## src/rtl/uart_tx.sv

```systemverilog
`default_nettype none
// ============================================================================
//  Module      : uart_tx
//  Description : Byte-wide 8N1 UART transmitter with a registered, glitch-free
//                TX line and a BUSY flag covering the whole frame.
//  Revision    : 1.0  initial release
// ============================================================================
module uart_tx #(
    parameter int CLKS_PER_BIT = 217
) (
    input  logic       CLK,
    input  logic       RST_N,
    input  logic [7:0] IN,
    input  logic       LOAD,
    output logic       TX,
    output logic       BUSY
);

    localparam int c_bw = (CLKS_PER_BIT > 1) ? $clog2(CLKS_PER_BIT) : 1;
    localparam logic [c_bw-1:0] c_baud_last = c_bw'(CLKS_PER_BIT - 1);

    typedef enum logic [1:0] {
        S_IDLE  = 2'd0,
        S_START = 2'd1,
        S_DATA  = 2'd2,
        S_STOP  = 2'd3
    } t_state;

    t_state          r_state, w_state_next;
    logic [c_bw-1:0] r_baud,  w_baud_next;
    logic [2:0]      r_bit,   w_bit_next;
    logic [7:0]      r_shift, w_shift_next;
    logic            r_tx,    w_tx_next;
    logic            w_bit_done;

    always_ff @(posedge CLK or negedge RST_N) begin
        if (!RST_N) begin
            r_state <= S_IDLE;
            r_baud  <= '0;
            r_bit   <= '0;
            r_shift <= '0;
            r_tx    <= 1'b1;
        end else begin
            r_state <= w_state_next;
            r_baud  <= w_baud_next;
            r_bit   <= w_bit_next;
            r_shift <= w_shift_next;
            r_tx    <= w_tx_next;
        end
    end

    assign w_bit_done = (r_baud == c_baud_last);

    always_comb begin
        w_state_next = r_state;
        w_baud_next  = r_baud;
        w_bit_next   = r_bit;
        w_shift_next = r_shift;
        unique case (r_state)
            S_IDLE: begin
                if (LOAD) begin
                    w_shift_next = IN;
                    w_baud_next  = '0;
                    w_state_next = S_START;
                end
            end
            S_START: begin
                if (w_bit_done) begin
                    w_baud_next  = '0;
                    w_bit_next   = '0;
                    w_state_next = S_DATA;
                end else begin
                    w_baud_next = r_baud + 1'b1;
                end
            end
            S_DATA: begin
                if (w_bit_done) begin
                    w_baud_next  = '0;
                    w_shift_next = {1'b0, r_shift[7:1]};
                    if (r_bit == 3'd7) begin
                        w_bit_next   = '0;
                        w_state_next = S_STOP;
                    end else begin
                        w_bit_next = r_bit + 1'b1;
                    end
                end else begin
                    w_baud_next = r_baud + 1'b1;
                end
            end
            S_STOP: begin
                if (w_bit_done) begin
                    w_baud_next  = '0;
                    w_state_next = S_IDLE;
                end else begin
                    w_baud_next = r_baud + 1'b1;
                end
            end
            default: w_state_next = S_IDLE;
        endcase
    end

    // TX is computed from the next state so the registered pin lines up with it.
    always_comb begin
        w_tx_next = 1'b1;
        unique case (w_state_next)
            S_IDLE:  w_tx_next = 1'b1;
            S_START: w_tx_next = 1'b0;
            S_DATA:  w_tx_next = w_shift_next[0];
            S_STOP:  w_tx_next = 1'b1;
            default: w_tx_next = 1'b1;
        endcase
    end

    assign TX   = r_tx;
    assign BUSY = (r_state != S_IDLE);

endmodule
`default_nettype wire

```

## config.mk

```make
export PLATFORM = asap7
export DESIGN_NAME = uart_tx
export DESIGN_NICKNAME = d
export VERILOG_FILES = /design/src/rtl/uart_tx.sv
export SDC_FILE = /design/constraint.sdc
export NUM_CORES = 1
export LEC_CHECK = 0
export ABC_AREA = 1
export BUFFER_PORTS_ARGS = -buffer_cell BUFx4_ASAP7_75t_R
export CAP_MARGIN = 5
export CORE_ASPECT_RATIO = 1.5
export CORE_UTILIZATION = 45
export CORNER = BC
export DETAILED_ROUTE_END_ITERATION = 10
export HOLD_SLACK_MARGIN = 5.0
export PLACE_DENSITY = 0.76
export SLEW_MARGIN = 20
export SYNTH_ARGS = -nofsm -noshare
export SYNTH_HDL_FRONTEND = slang
export SYNTH_SLANG_ARGS = --single-unit
export TNS_END_PERCENT = 5
```

## constraint.sdc

```tcl
# times in ps, capacitances in fF
create_clock -name CLK -period 516 [get_ports CLK]
set_clock_uncertainty 15 [all_clocks]
set_input_delay 77.4 -clock CLK [delete_from_list [all_inputs] [get_ports CLK]]
set_output_delay 77.4 -clock CLK [all_outputs]
set_load 3 [all_outputs]
```

==> results of run 1 <==
[cell usage after synthesis (2+ instances only)]
library cell / n
OA21x2: 7
XOR2x2: 3
AOI21x1: 6
DFFASRHQNx1: 22
NOR2x1: 13
NAND2x1: 14
AO21x1: 3
AO32x1: 2
AND3x1: 2
AND2x2: 4
INVx1: 24
OAI22x1: 2
NAND2x2: 6
AO22x1: 2
NOR2x2: 2
OAI21x1: 12
NOR3x1: 2
[flip-flops by register name, indices dropped and copies added (netlist names)]
signal and flops:
r_shift 8, r_state 2, r_bit 3, r_baud 8, TX 1
[metrics by stage]
stage / instances / power [mW] / utilization, %
final: 230 / 0.216 / 56.1
after global routing: 230 / 0.224 / 56.1
after CTS: 230 / 0.218 / 56.1
after detailed placement: 226 / 0.182 / 55.1
after global placement: 226 / 0.180 / 55.1
after floorplan: 157 / 0.169 / -
[worst max-delay path, stage by stage (launching register included)]
cell,delay (ps)
DFFASRHQNx1,63
NAND2x2,27
BUFx4,26
[cell type report]
class	count	area share [%]
flip-flops and latches	22	35.9
clock buffers	4	1.69
repair buffers	12	5.27
well taps	58	7.28
tie cells	22	4.14
inverters	26	5.08
multi-input cells	86	40.7
[logic make-up (layout without fill, tap and decap cells)]
kind of cell,Yosys count,after routing,share of synthesized area [%]
AND/OR/NAND/NOR,46,46,24.7
AO/OA/AOI/OAI,36,36,21.3
buffers and inverters,27,42,6.78
flip-flops,22,22,43.6
XOR/XNOR,4,4,3.35
other,1,22,0.229
[per-layer routing]
metal,global-route usage (%),vias to the layer above
M7,0,-
M4,1.18,9
M6,0,0
M2,11.1,666
M5,2.32,0
M1,-,481
M3,12.6,43
[power groups by stage]
stage / Sequential, mW / Clock, mW / Combinational (mW)
after floorplan: 0.102 / 0 / 0.0673
after global placement: 0.104 / 0 / 0.0764
after detailed placement: 0.105 / 0 / 0.0777
after CTS: 0.103 / 0.0369 / 0.0780
after global routing: 0.104 / 0.0378 / 0.0816
final: 0.102 / 0.0361 / 0.0777
[worst max path at each step]
stage	startpoint	endpoint	slack, ps	cells after the start
after floorplan	r_baud[0]$_DFFE_PN0P_	r_shift[7]$_DFFE_PN0P_	319	8
after global placement	LOAD	r_shift[7]$_DFFE_PN0P_	285	6
after detailed placement	LOAD	TX$_DFF_PN1_	282	7
after CTS	r_state[1]$_DFF_PN0_	BUSY	271	2
after global routing	r_state[0]$_DFF_PN0_	BUSY	267	2
final	r_state[1]$_DFF_PN0_	BUSY	273	2
==> summary.json, run 1 <==
{
  "status": {
    "outcome": "completed"
  },
  "synth": {
    "postSynthAreaPerCell_sq_um": 0.141,
    "synth_area_leader_cell": "DFFASRHQNx1",
    "synth.ff_latch_count": 22,
    "synth_ff_type": "DFFASRHQNx1",
    "yosys.area.top_type_share_pct": 43.6,
    "synth_cells": 136,
    "yosysWarningCount": 1,
    "synth_top_cells_by_area": "DFFASRHQNx1 (44%), OAI21x1 (7.3%), NAND2x1 (6.4%), NOR2x1 (5.9%), INVx1 (5.5%)",
    "netlist-cell-type-count": 27,
    "synthesis.area_sq_um": 19.1,
    "async_reset_ff_share_pct": 100,
    "synth_seq_area_share_pct": 43.6
  },
  "finish": {
    "post_route_cells_drive_above_1_share_pct": 25.6,
    "finish.net_count": 184,
    "multi_input_comb_area_sq_um": 9.45,
    "layout.cells.most_common_list": "INVx1 (24), DFFASRHQNx1 (22), TIEHIx1 (22)",
    "post_synthesis_to_final_layout_area_growth_pct": 21.5,
    "leading_cell_type_in_the_layout_fill_and_taps_excluded": "INVx1",
    "antenna_cells": 0,
    "sequential_cell_area_sq_um": 8.34,
    "fillers": 215,
    "fin_area_sq_um": 23.2
  },
  "place": {
    "globalplace.congestion": 0.492,
    "post-dp-hpwl_um": 250,
    "detailedPlace.worstSlack_ps": 282,
    "place_area_sq_um": 22.8,
    "placement.io_buffers": 12
  },
  "power_and_ir_drop": {
    "power.share.sequential_pct": 47.4,
    "power.share.clock_pct": 16.7,
    "max-vdd-ir-drop_mv": 3.49,
    "cellInternalPower_mw": 0.135,
    "power.static_leakage_nw": 10.6,
    "net-switching-power_mw": 0.0816,
    "power_density_nw_per_um2": 9310,
    "netSwitchingFraction_pct": 37.7,
    "share_comb_of_total_power_pct": 35.9
  },
  "timing": {
    "worst_pin_slew_ps": 64.4,
    "unrepaired_setup_endpoints_after_global_routing": "no",
    "timing.max_slew.rel_slack_pct": 79.9,
    "hold_violations": 0,
    "final.hold.worst_slack_ps": 23.0,
    "max_freq_mhz": 4120,
    "fin_crit_ps": 243,
    "setup_viol": 0,
    "fin_ws_ps": 273,
    "fin_crit_sh_pct": 47.1,
    "report.final.slew_viol_count": 0,
    "fin_tns_setup_ps": 0
  },
  "worst_setup_path": {
    "worstPathMaxFanout": 8,
    "crit_required_ps": 424,
    "regToRegSetupSlack_ps": 302,
    "timing.rr.end": "r_shift[7]$_DFFE_PN0P_",
    "r2r-start": "r_baud[0]$_DFFE_PN0P_",
    "rr_worst_depth": 8,
    "critPathArrivalTime_ps": 151,
    "critical_path.endpoint_type": "output port",
    "timing.setup.critical_path_class": "flip-flop to output port",
    "critical_path.startpoint_type": "flip-flop"
  },
  "floorplan": {
    "design.core.area_sq_um": 41.4,
    "chipHeight_um": 9.99,
    "design.portCount": 13,
    "fp.dieArea_sq_um": 73.1,
    "num_rows": 29,
    "start_util_pct": 46.2,
    "die_width_um": 7.32
  },
  "clocking": {
    "root_cell_of_the_clock_tree": "BUFx2",
    "path_clk_slew_ps": 28,
    "insertion_delay_ps": 35,
    "postCtsSetupBuffers": 0,
    "cts_max_path_buffers": 2,
    "cts_tree": "built",
    "cts_made_buffers": 3,
    "clock_sink_count": 22,
    "htree_num_levels": 1,
    "cts-hold-fix-buffers": 0,
    "gates_resized_cts_repair": 0
  },
  "routing": {
    "wl_per_cell_um": 1.31,
    "top_signal_layer_used": "M5",
    "drc_errors": 0,
    "m3_length_um": 171,
    "finalWirelength_um": 301,
    "initialDrtViolationCount": 18,
    "dr_total_vias": 1199,
    "routed-wl-m4_um": 22,
    "vias_per_cell": 5.21,
    "wl_m2_um": 98,
    "detailedRoute.firstPassIterationCount": 2,
    "drtAntennaViolNets": 0
  },
  "global_routing": {
    "grt_pass1_vias": 1205,
    "grt_first_pass_wirelength_um": 512,
    "grt_util_all_layers_pct": 5.64,
    "overflow": 0,
    "grt_max_degree": 23
  },
  "worst_hold_path": {
    "hold_path_end": "r_shift[4]$_DFFE_PN0P_",
    "hold_path_depth": 1,
    "hold_path.class": "flip-flop to flip-flop",
    "hold_path.startpoint": "r_shift[4]$_DFFE_PN0P_"
  },
  "run": {
    "cap_violations": 0
  }
}
(Power assumes the default switching activity.)
==> inputs of run 2 (changes only) <==
==> constraint.sdc (replaced) <==
# times in ps, capacitances in fF
create_clock -name CLK -period 250 [get_ports CLK]
set_clock_uncertainty 15 [all_clocks]
set_input_delay 37.5 -clock CLK [delete_from_list [all_inputs] [get_ports CLK]]
set_output_delay 37.5 -clock CLK [all_outputs]
set_load 3 [all_outputs]
==> summary.json, run 2 (same netlist as run 1, synthesis figures left out) <==
{
  "clocking": {
    "cts_made_buffers": {"value": 3, "change": "unchanged"},
    "path_clk_slew": {"value": 30, "unit": "ps", "change": "+2 ps"},
    "htree_num_levels": {"value": 1, "change": "unchanged"},
    "cts_max_path_buffers": {"value": 2, "change": "unchanged"},
    "insertion_delay": {"value": 36, "unit": "ps", "change": "about the same"},
    "gates_resized_cts_repair": {"value": 0, "change": "unchanged"},
    "cts-hold-fix-buffers": {"value": 3, "change": "+3"},
    "cts_tree": "built",
    "clock_sink_count": {"value": 22, "change": "unchanged"},
    "root_cell_of_the_clock_tree": "BUFx2",
    "postCtsSetupBuffers": {"value": 0, "change": "unchanged"}
  },
  "routing": {
    "detailedRoute.firstPassIterationCount": {"value": 2, "change": "unchanged"},
    "vias_per_cell": {"value": 5.21, "change": "about the same"},
    "initialDrtViolationCount": {"value": 51, "change": "+33"},
    "dr_total_vias": {"value": 1220, "change": "+1.8%"},
    "wl_m2": {"value": 99, "unit": "um", "change": "+1.0%"},
    "drtAntennaViolNets": {"value": 0, "change": "unchanged"},
    "m3_length": {"value": 175, "unit": "um", "change": "+2.3%"},
    "routed-wl-m4": {"value": 18, "unit": "um", "change": "-18%"},
    "drc_errors": {"value": 0, "change": "unchanged"},
    "wl_per_cell": {"value": 1.29, "unit": "um", "change": "-1.1%"},
    "finalWirelength": {"value": 303, "unit": "um", "change": "+0.66%"}
  },
  "finish": {
    "leading_cell_type_in_the_layout_fill_and_taps_excluded": "INVx1",
    "finish.net_count": {"value": 188, "change": "+2.2%"},
    "antenna_cells": {"value": 0, "change": "unchanged"},
    "post_synthesis_to_final_layout_area_growth_pct": 22.6,
    "fin_area": {"value": 23.4, "unit": "sq um", "change": "+0.88%"},
    "layout.cells.most_common_list": "INVx1 (24), DFFASRHQNx1 (22), TIEHIx1 (22)",
    "post_route_cells_drive_above_1_share": {"value": 27.3, "unit": "%", "change": "+1.7 points"},
    "largest_registers": "r_baud: 8 flops, r_shift: 8 flops, r_bit: 3 flops",
    "postLayoutCoreUtil": {"value": 56.6, "unit": "%", "change": "+0.49 points"}
  },
  "worst_setup_path": {
    "critPathSlowestCell": "DFFASRHQNx1",
    "rr_worst_depth": {"value": 8, "change": "unchanged"},
    "timing.setup.critical_path_class": "flip-flop to flip-flop",
    "r2r-start": "r_baud[0]$_DFFE_PN0P_",
    "critPathArrivalTime": {"value": 220, "unit": "ps", "change": "+69 ps"},
    "critical_path.startpoint_type": "flip-flop",
    "critical_path.endpoint_type": "flip-flop",
    "regToRegSetupSlack": {"value": 40, "unit": "ps", "change": "-262 ps"},
    "critical_path.max_stage_delay": {"value": 59, "unit": "ps", "change": "-4 ps"},
    "crit_required": {"value": 260, "unit": "ps", "change": "-164 ps"},
    "setup.worst_path.end": "r_shift[7]$_DFFE_PN0P_",
    "timing.rr.end": "r_shift[7]$_DFFE_PN0P_",
    "setup.worst_path.start": "r_baud[0]$_DFFE_PN0P_",
    "critical_path.cell_chain": "NAND2x2 > INVx3 > NAND2x2 > NOR2x2 > NAND2x2 > NAND2x2 > NOR2x1 > AO21x2",
    "worstPathMaxFanout": {"value": 10, "change": "+2"},
    "critical_path.most_common_cell": "NAND2x2"
  },
  "global_routing": {
    "grt_first_pass_wirelength": {"value": 528, "unit": "um", "change": "+3.1%"},
    "grt_pass1_vias": {"value": 1238, "change": "+2.7%"},
    "overflow": {"value": 0, "change": "unchanged"},
    "grt_max_degree": {"value": 23, "change": "unchanged"},
    "grt_util_all_layers": {"value": 5.68, "unit": "%", "change": "+0.040 points"}
  },
  "power_and_ir_drop": {
    "power.static_leakage": {"value": 10.8, "unit": "nW", "change": "+1.2%"},
    "power_density": {"value": 18500, "unit": "nW/um^2", "change": "+99%"},
    "max-vdd-ir-drop": {"value": 8.15, "unit": "mV", "change": "+130%"},
    "power": {"value": 0.434, "unit": "mW", "change": "+100%"}
  },
  "floorplan": {
    "fp.dieArea": {"value": 73.1, "unit": "sq um", "change": "unchanged"},
    "num_rows": {"value": 29, "change": "unchanged"},
    "design.portCount": {"value": 13, "change": "unchanged"},
    "start_util": {"value": 46.2, "unit": "%", "change": "unchanged"},
    "die_width": {"value": 7.32, "unit": "um", "change": "unchanged"},
    "chipHeight": {"value": 9.99, "unit": "um", "change": "unchanged"},
    "design.core.area": {"value": 41.4, "unit": "sq um", "change": "unchanged"}
  },
  "timing": {
    "worst_pin_slew": {"value": 73.2, "unit": "ps", "change": "+8.85 ps"},
    "timing.max_slew.rel_slack": {"value": 77.1, "unit": "%", "change": "-2.8 points"},
    "setup_viol": {"value": 0, "change": "unchanged"},
    "hold_violations": {"value": 0, "change": "unchanged"},
    "unrepaired_setup_endpoints_after_global_routing": "no",
    "fin_tns_setup": {"value": 0, "unit": "ps", "change": "unchanged"},
    "max_freq_mhz": 4760,
    "fin_crit_sh_pct": 84.0,
    "fin_ws": {"value": 40.0, "unit": "ps", "change": "-233 ps"},
    "report.final.slew_viol_count": {"value": 0, "change": "unchanged"},
    "fin_crit_ps": 210
  },
  "status": {
    "outcome": "completed"
  },
  "place": {
    "detailedPlace.worstSlack": {"value": 43.0, "unit": "ps", "change": "-239 ps"},
    "globalplace.congestion": {"value": 0.492, "change": "about the same"},
    "placement.io_buffers": {"value": 12, "change": "unchanged"},
    "post-dp-hpwl": {"value": 254, "unit": "um", "change": "+1.5%"},
    "place_area": {"value": 22.9, "unit": "sq um", "change": "+0.38%"}
  },
  "worst_hold_path": {
    "hold_path.class": "primary input to flip-flop"
  },
  "run": {
    "cap_violations": {"value": 0, "change": "unchanged"}
  }
}
## run 2: worst min path at each step
stage | start | endpoint | slack [ps] | cells past startpoint
floorplan | RST_N | TX$_DFF_PN1_ | -3 | 0
global placement | r_shift[6]$_DFFE_PN0P_ | r_shift[6]$_DFFE_PN0P_ | 22 | 1
detailed placement | r_shift[5]$_DFFE_PN0P_ | r_shift[5]$_DFFE_PN0P_ | 22 | 1
CTS | IN[1] | r_shift[1]$_DFFE_PN0P_ | 13 | 4
global route | IN[6] | r_shift[6]$_DFFE_PN0P_ | 13 | 4
finish | IN[6] | r_shift[6]$_DFFE_PN0P_ | 14 | 4
## run 2: layer usage
metal | GRT usage (%) | part of all wire, % | up-vias
M7 | 0 | 0 | -
M6 | 0 | 0 | 0
M5 | 2.15 | 3.3 | 0
M4 | 1.36 | 5.9 | 10
M3 | 13.2 | 58 | 46
M2 | 10.6 | 33 | 675
M1 | - | - | 489
## run 2: cell type report
cell class | count | area, sq um
clock inverter | 1 | 0.0729
timing repair buffer | 16 | 1.53
clock buffer | 3 | 0.219
tap | 58 | 1.69
multi-input combinational | 86 | 9.45
tie | 22 | 0.962
fill | 228 | 18.0
sequential | 22 | 8.34
inverter | 26 | 1.18
## run 2: critical path: cells and delay by family (launching register included)
kind | cells | cell delay [ps]
AO/OA/AOI/OAI | 1 | 13
buffers and inverters | 1 | 7
flip-flops | 1 | 59
AND/OR/NAND/NOR | 6 | 103
## run 2: stage by stage
step | hold WS (ps) | instances
after CTS | 12.8 | 234
after detailed placement | 22.4 | 227
final | 13.5 | 234
after global routing | 12.7 | 234
after floorplan | -3.29 | 157
after global placement | 22.2 | 227
## run 2: where the power goes
group	switching [mW]	internal, mW
Combinational	0.0843	0.0767
Clock	0.0425	0.0187
Sequential	0.0434	0.168
Total	0.170	0.263
==> inputs of run 3 (changes only) <==
==> constraint.sdc (replaced) <==
# times in ps, capacitances in fF
create_clock -name CLK -period 200 [get_ports CLK]
set_clock_uncertainty 15 [all_clocks]
set_input_delay 30 -clock CLK [delete_from_list [all_inputs] [get_ports CLK]]
set_output_delay 30 -clock CLK [all_outputs]
set_load 3 [all_outputs]
==> summary.json, run 3 (same netlist as run 1, synthesis figures left out) <==
{
  "status": {
    "outcome": "completed"
  },
  "timing": {
    "hold_violations": {"value": 0, "change": "unchanged"},
    "max_freq_mhz": 5090,
    "fin_crit_ps": 197,
    "fin_crit_sh_pct": 98.3,
    "fin_tns_setup": {"value": 0, "unit": "ps", "change": "unchanged"},
    "report.final.slew_viol_count": {"value": 0, "change": "unchanged"},
    "unrepaired_setup_endpoints_after_global_routing": "no",
    "worst_pin_slew": {"value": 77.4, "unit": "ps", "change": "+4.15 ps"},
    "setup_viol": {"value": 0, "change": "unchanged"},
    "timing.max_slew.rel_slack": {"value": 75.8, "unit": "%", "change": "-1.3 points"}
  },
  "worst_setup_path": {
    "critPathArrivalTime": {"value": 152, "unit": "ps", "change": "-68 ps"},
    "critical_path.cell_chain": "NAND2x2 > BUFx4",
    "critical_path.max_stage_delay": {"value": 63, "unit": "ps", "change": "+4 ps"},
    "critPathSlowestCell": "DFFASRHQNx1",
    "crit_required": {"value": 155, "unit": "ps", "change": "-105 ps"},
    "critical_path.endpoint_type": "output port",
    "timing.setup.critical_path_class": "flip-flop to output port",
    "critical_path.startpoint_type": "flip-flop",
    "worstPathMaxFanout": {"value": 8, "change": "-2"}
  },
  "routing": {
    "drc_errors": {"value": 0, "change": "unchanged"},
    "drtAntennaViolNets": {"value": 0, "change": "unchanged"},
    "detailedRoute.firstPassIterationCount": {"value": 2, "change": "unchanged"},
    "finalWirelength": {"value": 311, "unit": "um", "change": "+2.6%"},
    "vias_per_cell": {"value": 5.26, "change": "+0.89%"},
    "initialDrtViolationCount": {"value": 26, "change": "-49%"},
    "dr_total_vias": {"value": 1273, "change": "+4.3%"},
    "wl_per_cell": {"value": 1.29, "unit": "um", "change": "-0.75%"}
  },
  "worst_hold_path": {
    "hold_path.class": "primary input to flip-flop"
  },
  "floorplan": {
    "design.core.area": {"value": 41.4, "unit": "sq um", "change": "unchanged"},
    "design.portCount": {"value": 13, "change": "unchanged"},
    "chipHeight": {"value": 9.99, "unit": "um", "change": "unchanged"},
    "num_rows": {"value": 29, "change": "unchanged"},
    "start_util": {"value": 46.2, "unit": "%", "change": "unchanged"},
    "fp.dieArea": {"value": 73.1, "unit": "sq um", "change": "unchanged"},
    "die_width": {"value": 7.32, "unit": "um", "change": "unchanged"}
  },
  "clocking": {
    "cts_made_buffers": {"value": 3, "change": "unchanged"},
    "cts_tree": "built",
    "path_clk_slew": {"value": 29, "unit": "ps", "change": "about the same"},
    "htree_num_levels": {"value": 1, "change": "unchanged"},
    "clock_sink_count": {"value": 22, "change": "unchanged"},
    "root_cell_of_the_clock_tree": "BUFx2",
    "cts_max_path_buffers": {"value": 2, "change": "unchanged"},
    "insertion_delay": {"value": 36, "unit": "ps", "change": "about the same"}
  },
  "finish": {
    "fillers": {"value": 233, "change": "+2.2%"},
    "fin_area": {"value": 24.2, "unit": "sq um", "change": "+3.2%"},
    "largest_registers": "r_baud: 8 flops, r_shift: 8 flops, r_bit: 3 flops",
    "leading_cell_type_in_the_layout_fill_and_taps_excluded": "INVx1",
    "post_synthesis_to_final_layout_area_growth_pct": 26.5,
    "finish.net_count": {"value": 196, "change": "+4.3%"},
    "sequential_cell_area": {"value": 8.34, "unit": "sq um", "change": "unchanged"},
    "postLayoutCoreUtil": {"value": 58.4, "unit": "%", "change": "+1.8 points"},
    "post_route_cells_drive_above_1_share": {"value": 30.4, "unit": "%", "change": "+3.2 points"},
    "layout.cells.most_common_list": "INVx1 (24), DFFASRHQNx1 (22), TIEHIx1 (22)",
    "multi_input_comb_area": {"value": 9.45, "unit": "sq um", "change": "unchanged"},
    "antenna_cells": {"value": 0, "change": "unchanged"}
  },
  "power_and_ir_drop": {
    "power.static_leakage": {"value": 11.6, "unit": "nW", "change": "+7.8%"},
    "max-vdd-ir-drop": {"value": 11.0, "unit": "mV", "change": "+35%"},
    "power": {"value": 0.569, "unit": "mW", "change": "+31%"},
    "power_density": {"value": 23500, "unit": "nW/um^2", "change": "+27%"}
  },
  "global_routing": {
    "grt_pass1_vias": {"value": 1271, "change": "+2.7%"},
    "grt_max_degree": {"value": 23, "change": "unchanged"},
    "grt_first_pass_wirelength": {"value": 531, "unit": "um", "change": "+0.57%"},
    "gr-usage-m3": {"value": 13.4, "unit": "%", "change": "+0.25 points"},
    "grt_util_m2": {"value": 11.0, "unit": "%", "change": "+0.45 points"},
    "globalRoutem4Util": {"value": 1.24, "unit": "%", "change": "-0.12 points"},
    "gr-max-usage-layer": "M3",
    "grt_util_all_layers": {"value": 5.83, "unit": "%", "change": "+0.14 points"},
    "overflow": {"value": 0, "change": "unchanged"}
  },
  "place": {
    "globalplace.congestion": {"value": 0.485, "change": "-1.5%"},
    "placement.io_buffers": {"value": 12, "change": "unchanged"},
    "place_area": {"value": 23.3, "unit": "sq um", "change": "+1.5%"},
    "post-dp-hpwl": {"value": 250, "unit": "um", "change": "-1.5%"}
  },
  "run": {
    "cap_violations": {"value": 0, "change": "unchanged"}
  }
}
run 3: cell count changes in the layout (fill, tap and decap cells not counted):
cell / delta
BUFx2: +3
BUFx8: +1
INVx3: -1
BUFx3: +5
run 3: per-layer routing:
layer  part of all wire, %  up-vias  wire (um)
M5                     2.9        0          9
M2                      32      700        100
M4                     7.4       12         23
M6                       0        0          0
M7                       0        -          0
M3                      57       56        178
M1                       -      505          -
run 3: metrics by stage:
step / instances / hold slack [ps] / setup WS [ps]
finish: 242 / 5.99 / 3.45
global route: 242 / 5.34 / 0.0759
CTS: 238 / 6.22 / 4.43
detailed placement: 231 / 22.7 / 11.1
global placement: 231 / 22.2 / 10.8
floorplan: 157 / -10.8 / 3.28
run 3: path summary, 6_finish.rpt:
kind / slack (ps) / start / depth (start not counted) / endpoint
setup / recovery: 3 / r_state[1]$_DFF_PN0_ / 2 / BUSY
hold / removal: 6 / IN[0] / 5 / r_shift[0]$_DFF_PN0_
setup reg to reg: 8 / r_baud[3]$_DFFE_PN0P_ / 7 / r_shift[2]$_DFFE_PN0P_
hold reg to reg: 23 / r_shift[2]$_DFFE_PN0P_ / 1 / r_shift[2]$_DFFE_PN0P_
max in group asynchronous: 124 / RST_N / 3 / TX$_DFF_PN1_
min in group asynchronous: 11 / RST_N / 3 / r_shift[1]$_DFFE_PN0P_
run 3: layout make-up:
type,instances,share of cell area [%]
Timing Repair Buffer,24,9.04
Tap cell,58,6.99
Multi-Input combinational cell,86,39.0
Sequential cell,22,34.5
Inverter,26,4.88
Clock buffer,4,1.63
Tie cell,22,3.98
run 3: what timing repair did:
item / CTS / global route
hold buffers: 3 / 3
setup buffers: 0 / 1
gates resized for setup: 0 / 0
hold endpoints to repair: 23 / 3
setup endpoints to repair: 0 / 1
run 3: power breakdown:
part	internal, mW	switching, mW	leakage, nW	total [mW]
registers	0.210	0.0500	2.47	0.260
logic	0.103	0.113	8.84	0.216
clock network	0.0430	0.0508	0.283	0.0937
run 3: worst max-delay path, delay by kind of cell (launching register included):
family | cells | cell delay, ps
flops | 1 | 63
simple gates | 1 | 26
buf+inv | 1 | 26
